**src/rtl/tbird_sweep_ctrl.sv**
```systemverilog
// tbird_sweep_ctrl: parametrised turn-signal sequencer (outward sweep per side plus hazard flash).
//
// A free-running prescaler produces a one-cycle tick every TICK_DIV clocks. The FSM and the
// phase counter only move on a tick. The lamp outputs are registered and change on the same
// edge as the state.
//
// Parameters:
//   LAMPS    - lamps per side, 1..16
//   TICK_DIV - clk cycles per sequencing step, >= 1 (1 = step every cycle, simulation only)
//
// Ports:
//   clk     in   system clock, rising edge
//   reset   in   synchronous active-low reset
//   left    in   left-turn request (level)
//   right   in   right-turn request (level)
//   hazard  in   hazard request (level)
//   brake   in   brake lamp request, only when TBIRD_BRAKE_EN is defined
//   lamps_l out  left lamps, bit 0 innermost
//   lamps_r out  right lamps, bit 0 innermost
//   active  out  high whenever the FSM is not idle
//
// Build option: define TBIRD_BRAKE_EN to add the brake input. While brake is high, each side
// that is not sweeping shows all ones (ignored during hazard). Without the macro the block
// behaves as if brake were tied low.

module tbird_sweep_ctrl #(
  parameter int unsigned LAMPS    = 3,
  parameter int unsigned TICK_DIV = 25_000_000
) (
  input  logic             clk,
  input  logic             reset,
  input  logic             left,
  input  logic             right,
  input  logic             hazard,
`ifdef TBIRD_BRAKE_EN
  input  logic             brake,
`endif
  output logic [LAMPS-1:0] lamps_l,
  output logic [LAMPS-1:0] lamps_r,
  output logic             active
);

  // Prescaler width is at least one bit so TICK_DIV = 1 still yields a legal vector.
  localparam int unsigned CntW = (TICK_DIV > 1) ? $clog2(TICK_DIV) : 1;
  localparam logic [CntW-1:0] CntMax = CntW'(TICK_DIV - 1);

  // Phase counter spans 0..LAMPS.
  localparam int unsigned PhW = $clog2(LAMPS + 1);
  localparam logic [PhW-1:0] PhMax = PhW'(LAMPS);

  typedef enum logic [1:0] {
    StIdle,
    StLeft,
    StRight,
    StHazard
  } state_e;

  state_e          state_q, state_d;
  logic [PhW-1:0]  ph_q, ph_d;
  logic [CntW-1:0] cnt_q, cnt_d;
  logic            tick;

  logic [LAMPS-1:0] lamps_l_q, lamps_l_d;
  logic [LAMPS-1:0] lamps_r_q, lamps_r_d;
  logic [LAMPS-1:0] therm;
  logic             brake_req;

`ifdef TBIRD_BRAKE_EN
  assign brake_req = brake;
`else
  assign brake_req = 1'b0;
`endif

  // ---------------------------------------------------------------------------
  // Prescaler
  // ---------------------------------------------------------------------------
  assign tick = (cnt_q == CntMax);

  always_comb begin
    cnt_d = cnt_q + 1'b1;
    if (tick) begin
      cnt_d = '0;
    end
  end

  // ---------------------------------------------------------------------------
  // Sequencer next state
  // ---------------------------------------------------------------------------
  always_comb begin
    state_d = state_q;
    ph_d    = ph_q;
    if (tick) begin
      if (ph_q == '0) begin
        // Requests are only looked at here, so a sweep always runs to its all-off step.
        if (hazard || (left && right)) begin
          state_d = StHazard;
          ph_d    = PhW'(1);
        end else if (left) begin
          state_d = StLeft;
          ph_d    = PhW'(1);
        end else if (right) begin
          state_d = StRight;
          ph_d    = PhW'(1);
        end else begin
          state_d = StIdle;
          ph_d    = '0;
        end
      end else begin
        unique case (state_q)
          StLeft, StRight: begin
            // ph == LAMPS leads to the all-off step with the state held.
            if (ph_q >= PhMax) begin
              ph_d = '0;
            end else begin
              ph_d = ph_q + 1'b1;
            end
          end
          StHazard: begin
            ph_d = '0;
          end
          default: begin
            // Idle never carries a non-zero phase; recover to a clean idle.
            state_d = StIdle;
            ph_d    = '0;
          end
        endcase
      end
    end
  end

  // ---------------------------------------------------------------------------
  // Lamp decode from the next state so lamps change on the same edge as the FSM.
  // ---------------------------------------------------------------------------
  always_comb begin
    therm = '0;
    for (int i = 0; i < int'(LAMPS); i++) begin
      therm[i] = (i < int'(ph_d));
    end
  end

  always_comb begin
    lamps_l_d = '0;
    lamps_r_d = '0;
    unique case (state_d)
      StLeft:   lamps_l_d = therm;
      StRight:  lamps_r_d = therm;
      StHazard: begin
        if (ph_d != '0) begin
          lamps_l_d = '1;
          lamps_r_d = '1;
        end
      end
      default: begin
        lamps_l_d = '0;
        lamps_r_d = '0;
      end
    endcase

    // Brake lights the non-sweeping side(s); it never touches state or phase.
    if (brake_req) begin
      case (state_d)
        StIdle: begin
          lamps_l_d = '1;
          lamps_r_d = '1;
        end
        StLeft:  lamps_r_d = '1;
        StRight: lamps_l_d = '1;
        default: ;
      endcase
    end
  end

  // ---------------------------------------------------------------------------
  // Registers
  // ---------------------------------------------------------------------------
  always_ff @(posedge clk) begin
    if (!reset) begin
      state_q   <= StIdle;
      ph_q      <= '0;
      cnt_q     <= '0;
      lamps_l_q <= '0;
      lamps_r_q <= '0;
    end else begin
      state_q   <= state_d;
      ph_q      <= ph_d;
      cnt_q     <= cnt_d;
      lamps_l_q <= lamps_l_d;
      lamps_r_q <= lamps_r_d;
    end
  end

  assign lamps_l = lamps_l_q;
  assign lamps_r = lamps_r_q;
  assign active  = (state_q != StIdle);

endmodule

```
**config.mk**
```make
export PLATFORM = asap7
export DESIGN_NAME = tbird_sweep_ctrl
export DESIGN_NICKNAME = d
export VERILOG_FILES = /design/src/rtl/tbird_sweep_ctrl.sv
export SDC_FILE = /design/constraint.sdc
export NUM_CORES = 1
export LEC_CHECK = 0
export ABC_AREA = 0
export BUFFER_PORTS_ARGS = -buffer_cell BUFx3_ASAP7_75t_R
export CORE_MARGIN = 1
export CORE_UTILIZATION = 35
export CORNER = WC
export CTS_CLUSTER_SIZE = 16
export DETAILED_ROUTE_END_ITERATION = 16
export GPL_TIMING_DRIVEN = 0
export SYNTH_ARGS = -nofsm -noshare
export SYNTH_HDL_FRONTEND = slang
export SYNTH_SLANG_ARGS = --single-unit
```
**constraint.sdc**
```tcl
# times in ps, capacitances in fF
create_clock -name clk -period 1662 [get_ports clk]
set_input_delay 249.3 -clock clk [delete_from_list [all_inputs] [get_ports clk]]
set_output_delay 249.3 -clock clk [all_outputs]
set_load 0.5 [all_outputs]
```
==> qor.yml, run 1 <==
logic_synthesis:
  post_synth_instance_area_um2: 23.6
  syn_nets: 175
  asyncSetResetFlopFracSynth_pct: 0
  synth_cell_types: 27
  ys_seq_elements: 35
  ys.flop_type: "DFFHQNx1"
  post_synth_inst_count: 170
  yosys_warnings: 1
  postSynthAreaPerCell_um2: 0.139
  synth-seq-area-share_pct: 43.2
critical_path:
  worst-path-max-fanout: 9
  cpPeakStageDelay_ps: 116
  path_delay_family: "simple AND/OR/NAND/NOR gates"
  critical_path_class: "reg2reg"
  worst_ep_required_time_ps: 1719
  worst_setup_path_end_kind: "flop"
  timing.critical_path.cells: "OR5x2 -> OR4x1 -> BUFx6f -> OR4x2 -> OR4x1 -> XOR2x2 -> AND2x4"
  cpMaxStageDelayCell: "DFFHQNx1"
  timing.critical_path.buf_inv: 1
  critical-path-top-cell-by-count: "OR4x1"
  worst_setup_path_startpoint: "cnt_q[0]$_SDFF_PP0_"
  reg2reg_from: "cnt_q[0]$_SDFF_PP0_"
  worstReg2RegEnd: "cnt_q[24]$_SDFF_PP0_"
  regToRegSetupSlack_ps: 1087
  crit_arrival_ps: 632
  worst_setup_sp_type: "flop"
  reg2reg_depth: 7
clock_tree:
  tritoncts: "built"
  cts.htree.levels: 2
  num_clock_sinks: 35
  clock_pin_slew_on_the_worst_setup_and_hold_paths_ps: 52
  post_cts_hold_buffer_count: 0
  cts_made_buffers: 5
  cts_root_buffer: "BUFx2"
  insertion_delay_ps: 77
  cts_setup_buffers: 0
  clock_path_buffers: 2
  post_cts_resize_count: 0
place:
  port-buffer-count: 11
  dp_hpwl_um: 253
  place.gp.congestion: 0.502
  dpl.cell_count: 241
floorplan:
  initial_utilization_pct: 35.8
  floorplan.die_area_um2: 104
  placeableCoreArea_um2: 66.0
  core.rowCount: 30
  die_w_um: 10.2
  floorplan.io_pins: 12
  die_h_um: 10.2
global_routing:
  grt_start_max_net_pins: 11
  grt_first_pass_wirelength_um: 611
  grt_use_total_pct: 4.61
  vias_in_the_first_global_route: 1383
  grt-ovfl-total: 0
job:
  maxCapViolations: 0
finish:
  post_route_cells_drive_above_1_share_pct: 35.4
  multi_input_comb_area_um2: 12.1
  ff_latch_area_um2: 10.2
  area_delta_synth_final_pct: 14.3
  num-fill-cells: 341
  nNetsFinal: 193
  num_antenna_cells: 0
  layout.cells.most_common_list: "35 x DFFHQNx1, 21 x AND3x1, 15 x NAND2x1, 12 x BUFx3"
  layout.cells.non_filler: 249
  fin_util_pct: 40.9
  mostFrequentLayoutCell: "DFFHQNx1"
hold_path:
  holdCritStartpoint: "cnt_q[20]$_SDFF_PP0_"
  worst_hold_path.endpoint: "cnt_q[20]$_SDFF_PP0_"
  worstHoldPathCells: 2
  hold_class: "reg2reg"
detailed_routing:
  detailroute.via_count: 1485
  count_of_routing_violations_after_the_opening_detailed_route_iteration: 18
  route.antenna.remaining_nets: 0
  drc_errors: 0
  route.m3.wl_um: 171
  drt_wl_total_um: 359
  wirelength_m2_um: 162
  sum_of_m4_wire_segment_lengths_after_detailed_routing_um: 16
  viasPerCell: 5.96
  route.detailed.wl_per_inst_um: 1.44
  firstDrtPassIters: 3
sta:
  period_needed_ps: 575
  final.setup.tns_ps: 0
  fin_crit_sh_pct: 34.6
  grt_setup_unrepaired: "false"
  max_transition_margin_pct: 73.3
  hold_viol: 0
  worst_pin_slew_ps: 85.6
  clock.fmax_mhz: 1740
  slew_violations: 0
  final.setup_skew_ps: 7.46
  setup_viol: 0
status:
  status: "complete, no violations"
power:
  power_per_cell_area_nw_per_um2: 1190
  max-vdd-ir-drop_mv: 0.271
  power.leakage_nw: 357
[tightest hold or removal path: cells and delay by family, from the launching register on]
| family | cells | cell delay (ps) |
|---|---|---|
| simple gates | 1 | 23 |
| flops | 1 | 90 |
| compound gates | 1 | 16 |
[Yosys cell counts, types with 2 or more instances]
cell	n	area [µm²]
OR4x1	8	0.816
OR4x2	2	0.233
BUFx6f	3	0.437
OR2x2	4	0.350
MAJx2	2	0.262
BUFx2	5	0.365
OA31x2	2	0.437
OR2x4	2	0.233
OAI21x1	8	0.933
XOR2x2	7	1.12
AND3x1	21	1.84
INVx1	11	0.481
DFFHQNx1	35	10.2
AO21x1	4	0.350
OA211x2	4	0.467
OR3x1	10	0.875
NOR3x1	3	0.481
OR5x1	4	0.467
OA21x2	3	0.306
NAND2x1	15	1.31
AND2x2	11	0.962
[report_power, final]
part	switching [mW]	internal (mW)	leakage, nW
Clock	0.00637	0.00455	9.43
Combinational	0.000464	0.000527	259
Sequential	0.000207	0.0196	88.4
[sequential cells by signal, indices dropped and copies added (netlist names)]
name and count:
cnt_q 25, lamps_l 3, lamps_r 3, ph_q 2, state_q 2
[worst max path at each step]
stage	end	slack [ps]	cells after the start
after detailed placement	cnt_q[24]$_SDFF_PP0_	1093	7
after global placement	cnt_q[24]$_SDFF_PP0_	1093	7
final	cnt_q[24]$_SDFF_PP0_	1087	7
after global routing	cnt_q[24]$_SDFF_PP0_	1074	7
after floorplan	cnt_q[24]$_SDFF_PP0_	1113	7
after CTS	cnt_q[24]$_SDFF_PP0_	1085	7
[logic make-up after synthesis]
kind of cell             Yosys count  share of synthesized area [%]
XOR/XNOR                           7                           4.75
buffers and inverters             20                           5.80
AO/OA/AOI/OAI                     23                           11.6
flip-flops                        35                           43.2
AND/OR/NAND/NOR                   83                           33.6
adder cells (fa/ha/maj)            2                           1.11
[routing by layer]
metal | part of all wire [%] | global-route usage, % | up-vias
M2 | 45 | 10.5 | 812
M4 | 4.5 | 1.76 | 14
M7 | 0 | 0 | -
M1 | - | - | 628
M3 | 48 | 8.66 | 31
M5 | 2.5 | 1.67 | 0
M6 | 0 | 0 | 0
[per-stage QoR]
| stage | instance area [µm²] | hold WS [ps] | setup WS (ps) | power [mW] |
|---|---|---|---|---|
| final | 27.0 | 101 | 1087 | 0.0321 |
| after global routing | 27.0 | 105 | 1074 | 0.0330 |
| after CTS | 27.0 | 102 | 1085 | 0.0324 |
| after detailed placement | 26.4 | 101 | 1093 | 0.0221 |
| after global placement | 26.4 | 101 | 1093 | 0.0221 |
| after floorplan | 23.6 | 97.3 | 1113 | 0.0217 |
[final cells by class]
class                      instances  share of cell area, %
buffer                             9                   3.29
multi-input combinational        115                   44.7
tap                               60                   6.47
timing repair buffer              11                   3.56
clock buffer                       8                   2.48
inverter                          11                   1.78
sequential                        35                   37.8
No activity file was read; power rests on OpenSTA's default activity.
==> run 2: changes to the inputs <==
clock period = 520 ps   (was 1662 ps; I/O delays follow)
==> qor.yml, run 2 (synthesis results as in run 1) <==
status:
  status: "complete, no violations"
sta:
  setup_viol: 0  # unchanged
  fin_crit_sh_pct: 96.9  # +62 points
  hold_viol: 0  # unchanged
  final.setup_skew_ps: 7.99  # +0.533 ps
  grt_setup_unrepaired: "false"
  max_transition_margin_pct: 73.0  # -0.24 points
  period_needed_ps: 504  # -71.7 ps
  clock.fmax_mhz: 1990  # +14%
  worst_pin_slew_ps: 86.3  # +0.769 ps
  worst_hold_slack_ps: 25.6  # -74.9 ps
  slew_violations: 0  # unchanged
finish:
  layout.cells.most_common_list: "35 x DFFHQNx1, 21 x BUFx2, 21 x AND3x1, 15 x NAND2x1, 12 x BUFx3"
  number_of_flip_flops_under_the_largest_register_name: 25  # unchanged
  area_delta_synth_final_pct: 17.0
  registers.top_by_ff_count: "cnt_q"
  mostFrequentLayoutCell: "DFFHQNx1"
  nNetsFinal: 201  # +4.1%
  layout.cells.non_filler: 257  # +3.2%
  num-fill-cells: 340  # -0.29%
  post_route_cells_drive_above_1_share_pct: 38.6  # +3.1 points
  num_antenna_cells: 0  # unchanged
hold_path:
  worst_hold_path.endpoint: "lamps_l[0]$_SDFF_PN0_"
  hold_class: "in2reg"
  worstHoldPathCells: 2  # unchanged
  holdCritStartpoint: "reset"
clock_tree:
  post_cts_hold_buffer_count: 0  # unchanged
  num_clock_sinks: 35  # unchanged
  insertion_delay_ps: 77  # about the same
  cts.htree.levels: 2  # unchanged
  cts_made_buffers: 5  # unchanged
  clock_pin_slew_on_the_worst_setup_and_hold_paths_ps: 49  # -3 ps
  tritoncts: "built"
  clock_path_buffers: 2  # unchanged
  cts_root_buffer: "BUFx2"
critical_path:
  worst_ep_required_time_ps: 578  # -1141 ps
  cpPeakStageDelay_ps: 94  # -22 ps
  crit_arrival_ps: 562  # -70 ps
  reg2reg_from: "cnt_q[4]$_SDFF_PP0_"
  cpMaxStageDelayCell: "OR5x2"
  regToRegSetupSlack_ps: 16  # -1070 ps
  worst_setup_sp_type: "flop"
  timing.critical_path.cells: "OR5x2 -> OR4x1 -> OR2x2 -> BUFx6f -> OR4x1 -> NAND2x1 -> OA211x2 -> BUFx6f"
  worst-path-max-fanout: 7  # -2
  worst_setup_path_end_kind: "flop"
  timing.critical_path.buf_inv: 2  # +1
  reg2reg_depth: 8  # +1
  path_delay_family: "simple AND/OR/NAND/NOR gates"
  critical_path_class: "reg2reg"
  worstReg2RegEnd: "cnt_q[19]$_SDFF_PP0_"
place:
  dpl.cell_count: 241  # unchanged
  port-buffer-count: 11  # unchanged
  place.gp.congestion: 0.510  # +1.6%
  dp_hpwl_um: 269  # +6.1%
global_routing:
  grt_first_pass_wirelength_um: 637  # +4.3%
  grt_start_max_net_pins: 11  # unchanged
  grt_use_total_pct: 4.86  # +0.25 points
  grt-ovfl-total: 0  # unchanged
  vias_in_the_first_global_route: 1485  # +7.4%
detailed_routing:
  viasPerCell: 5.90  # -1.1%
  count_of_routing_violations_after_the_opening_detailed_route_iteration: 27  # +9
  route.detailed.wl_per_inst_um: 1.46  # +1.5%
  drt_wl_total_um: 376  # +4.7%
  route.antenna.remaining_nets: 0  # unchanged
  route.m3.wl_um: 185  # +8.2%
  detailroute.via_count: 1516  # +2.1%
  sum_of_m4_wire_segment_lengths_after_detailed_routing_um: 20  # +25%
  firstDrtPassIters: 3  # unchanged
  wirelength_m2_um: 161  # -0.62%
  drc_errors: 0  # unchanged
floorplan:
  floorplan.die_area_um2: 104  # unchanged
  core.rowCount: 30  # unchanged
  die_w_um: 10.2  # unchanged
  floorplan.io_pins: 12  # unchanged
  placeableCoreArea_um2: 66.0  # unchanged
  initial_utilization_pct: 35.8  # unchanged
  die_h_um: 10.2  # unchanged
power:
  power_per_cell_area_nw_per_um2: 3780  # +220%
  power.leakage_nw: 367  # +2.9%
  max-vdd-ir-drop_mv: 0.962  # +250%
job:
  maxCapViolations: 0  # unchanged
run 2: cell types whose count changed in the layout (fill, tap and decap cells not counted):
| cell | delta |
|---|---|
| BUFx2 | +10 |
| BUFx4f | -2 |
| AND2x2 | -1 |
| AND2x4 | +1 |
| BUFx10 | +1 |
| BUFx6f | -1 |
| OR3x1 | -1 |
| OR3x2 | +1 |
run 2: repair_timing:
item,in CTS,in global routing
cloned,0,0
setup endpoints to repair,6,3
pin swaps,5,4
hold endpoints to repair,0,0
setup buffers,8,1
gates resized for setup,1,1
run 2: per-stage QoR:
stage	utilization, %	setup TNS, ps	setup slack [ps]	power, mW	instance area [µm²]
detailed placement	39.9	-131	-48.0	0.0697	26.4
global route	41.9	0	4.17	0.107	27.7
global placement	39.9	-128	-48.8	0.0697	26.4
CTS	42.0	0	3.92	0.105	27.7
finish	41.9	0	16.3	0.105	27.7
floorplan	-	-48.9	-28.7	0.0686	23.6
run 2: final cells by class:
class                           instances  area (µm²)  share of cell area [%]
Multi-Input combinational cell        115        12.1                    43.9
Tap cell                               60        1.75                    6.33
Sequential cell                        35        10.2                    36.9
Timing Repair Buffer                   20        1.62                    5.85
Clock buffer                            8       0.714                    2.58
Buffer                                  8       0.744                    2.69
Inverter                               11       0.481                    1.74
run 2: how the worst max path moves through the flow:
| stage | to | from | slack (ps) | cells after the start |
|---|---|---|---|---|
| 2_1_floorplan | cnt_q[24]$_SDFF_PP0_ | cnt_q[0]$_SDFF_PP0_ | -29 | 7 |
| 3_3_place_gp | cnt_q[24]$_SDFF_PP0_ | cnt_q[0]$_SDFF_PP0_ | -49 | 7 |
| 3_5_place_dp | cnt_q[24]$_SDFF_PP0_ | cnt_q[0]$_SDFF_PP0_ | -48 | 7 |
| 4_1_cts | cnt_q[19]$_SDFF_PP0_ | cnt_q[0]$_SDFF_PP0_ | 4 | 9 |
| 5_1_grt | cnt_q[19]$_SDFF_PP0_ | cnt_q[4]$_SDFF_PP0_ | 4 | 8 |
| 6_report | cnt_q[19]$_SDFF_PP0_ | cnt_q[4]$_SDFF_PP0_ | 16 | 8 |
run 2: per-layer routing:
metal,track usage (%),part of all wire [%]
M7,0,0
M2,10.4,43
M3,9.77,49
M4,1.88,5.3
M5,1.63,2.4
M6,0,0
run 2: where the power goes:
part	internal (mW)	leakage [nW]	switching [mW]
Combinational	0.00220	268	0.00214
Clock	0.0169	10.8	0.0201
Sequential	0.0628	88.4	0.000223
Total	0.0819	367	0.0224
==> run 3: changes to the inputs <==
BUFFER_PORTS_ARGS = -buffer_cell BUFx4_ASAP7_75t_R   (was -buffer_cell BUFx3_ASAP7_75t_R)
CORE_UTILIZATION = 53   (was 35)
PLACE_DENSITY = 0.76   (was unset)
==> qor.yml, run 3 (synthesis results as in run 1) <==
status:
  status: "complete, no violations"
sta:
  fin_crit_sh_pct: 98.2  # +1.3 points
  max_transition_margin_pct: 72.9  # -0.12 points
  final.setup_skew_ps: 6.31  # -1.68 ps
  final.setup.tns_ps: 0  # unchanged
  setup_viol: 0  # unchanged
  grt_setup_unrepaired: "false"
  setup_slack_ps: 9.44  # -6.85 ps
  slew_violations: 0  # unchanged
  period_needed_ps: 511  # +6.85 ps
  worst_hold_slack_ps: 40.8  # +15.2 ps
  clock.fmax_mhz: 1960  # -1.3%
  hold_viol: 0  # unchanged
  worst_pin_slew_ps: 86.7  # +0.394 ps
hold_path:
  holdCritStartpoint: "reset"
  hold_class: "in2reg"
  worst_hold_path.endpoint: "lamps_l[0]$_SDFF_PN0_"
  worstHoldPathCells: 2  # unchanged
detailed_routing:
  count_of_routing_violations_after_the_opening_detailed_route_iteration: 31  # +15%
  route.detailed.wl_per_inst_um: 1.59  # +8.8%
  viasPerCell: 6.38  # +8.2%
  firstDrtPassIters: 3  # unchanged
  sum_of_m4_wire_segment_lengths_after_detailed_routing_um: 19  # -5.0%
  drt_wl_total_um: 390  # +3.7%
  route.antenna.remaining_nets: 0  # unchanged
  drc_errors: 0  # unchanged
  wirelength_m2_um: 142  # -12%
  detailroute.via_count: 1563  # +3.1%
  route.m3.wl_um: 216  # +17%
place:
  dpl_worst_slack_ps: -49.4  # -1.46 ps
  dp_hpwl_um: 286  # +6.3%
  dpl.cell_count: 229  # -5.0%
  place.gp.congestion: 0.499  # -2.2%
  port-buffer-count: 11  # unchanged
critical_path:
  reg2reg_depth: 7  # -1
  crit_arrival_ps: 566  # +5 ps
  reg2reg_from: "cnt_q[4]$_SDFF_PP0_"
  worstReg2RegEnd: "cnt_q[24]$_SDFF_PP0_"
  worst_setup_path_end_kind: "flop"
  worst-path-max-fanout: 3  # -4
  worst_ep_required_time_ps: 576  # -2 ps
  worst_setup_sp_type: "flop"
  critical_path_class: "reg2reg"
  regToRegSetupSlack_ps: 9  # -7 ps
floorplan:
  core.rowCount: 24  # -20%
  floorplan.io_pins: 12  # unchanged
  initial_utilization_pct: 54.9  # +19 points
  floorplan.die_area_um2: 75.3  # -28%
  die_w_um: 8.68  # -15%
  die_h_um: 8.68  # -15%
  placeableCoreArea_um2: 43.0  # -35%
global_routing:
  grt_use_total_pct: 6.98  # +2.1 points
  grt_first_pass_wirelength_um: 678  # +6.4%
  grt-ovfl-total: 0  # unchanged
  grt_start_max_net_pins: 11  # unchanged
  vias_in_the_first_global_route: 1564  # +5.3%
clock_tree:
  clock_path_buffers: 2  # unchanged
  cts_made_buffers: 5  # unchanged
  num_clock_sinks: 35  # unchanged
  insertion_delay_ps: 75  # -2 ps
  clock_pin_slew_on_the_worst_setup_and_hold_paths_ps: 44  # -5 ps
  tritoncts: "built"
  cts.htree.levels: 2  # unchanged
  cts_root_buffer: "BUFx2"
finish:
  registers.top_by_ff_count: "cnt_q"
  nNetsFinal: 203  # +1.0%
  layout.cells.non_filler: 245  # -4.7%
  num_antenna_cells: 0  # unchanged
  mostFrequentLayoutCell: "DFFHQNx1"
  area_delta_synth_final_pct: 15.8
  layout.cells.most_common_list: "35 x DFFHQNx1, 21 x BUFx2, 21 x AND3x1, 15 x NAND2x1"
  num-fill-cells: 215  # -37%
  post_route_cells_drive_above_1_share_pct: 38.1  # -0.51 points
  number_of_flip_flops_under_the_largest_register_name: 25  # unchanged
job:
  maxCapViolations: 0  # unchanged
power:
  power_per_cell_area_nw_per_um2: 3480  # -8.1%
  power.total_uw: 95.3  # -9.0%
  max-vdd-ir-drop_mv: 0.899  # -6.6%
  power.leakage_nw: 375  # +1.9%
==> run 3: changes by cell type in the layout (fill, tap and decap cells not counted) <==
cell    change
OR3x1       +1
BUFx4      +11
OR3x2       -1
BUFx3      -11
BUFx6f      +1
BUFx10      -1
==> run 3: layout make-up <==
type                    instances  area (µm²)  area share (%)
inverters                      11       0.481            1.76
flip-flops and latches         35        10.2            37.3
multi-input cells             115        12.1            44.3
well taps                      48        1.40            5.11
plain buffers                   9       0.889            3.25
clock buffers                   6       0.437            1.60
repair buffers                 21        1.85            6.76
==> run 3: layer usage <==
metal  share of wire [%]  global-route usage [%]
M2                    36                    13.3
M3                    55                    15.4
M4                   4.9                    1.89
M5                   2.8                    3.17
M6                     0                       0
M7                     0                       0
==> run 3: timing repair <==
| item | 4_1_cts | 5_1_grt |
|---|---|---|
| setup buffers | 8 | 2 |
| cloned | 0 | 0 |
| pin swaps | 3 | 4 |
| endpoints found under the setup margin | 5 | 13 |
| hold buffers | 0 | 0 |
| resized for setup | 0 | 1 |
==> run 3: critical path, cell delays in order, from the launching register on <==
cell and delay [ps]:
DFFHQNx1 89, OR5x2 94, OR4x1 60, BUFx6f 31, OR4x2 71, OR4x1 65, XOR2x2 56, AND2x4 26
==> run 3: power breakdown <==
part / total (mW) / switching, mW / internal [mW]
combinational: 0.00478 / 0.00221 / 0.00229
sequential: 0.0632 / 0.000236 / 0.0628
clock: 0.0274 / 0.0182 / 0.00916
==> run 3: worst max-delay path by stage <==
stage | startpoint | end | slack, ps | cells past startpoint
CTS | cnt_q[0]$_SDFF_PP0_ | cnt_q[19]$_SDFF_PP0_ | 7 | 9
global placement | cnt_q[0]$_SDFF_PP0_ | cnt_q[24]$_SDFF_PP0_ | -46 | 7
floorplan | cnt_q[0]$_SDFF_PP0_ | cnt_q[24]$_SDFF_PP0_ | -29 | 7
global route | cnt_q[4]$_SDFF_PP0_ | cnt_q[19]$_SDFF_PP0_ | 3 | 9
detailed placement | cnt_q[0]$_SDFF_PP0_ | cnt_q[24]$_SDFF_PP0_ | -49 | 7
finish | cnt_q[4]$_SDFF_PP0_ | cnt_q[24]$_SDFF_PP0_ | 9 | 7
==> run 3: metrics by stage <==
| stage | cell area [µm²] | util (%) |
|---|---|---|
| 2_1_floorplan | 23.6 | - |
| 3_3_place_gp | 26.2 | 60.8 |
| 3_5_place_dp | 26.2 | 60.8 |
| 4_1_cts | 27.2 | 63.2 |
| 5_1_grt | 27.4 | 63.7 |
| 6_report | 27.4 | 63.7 |
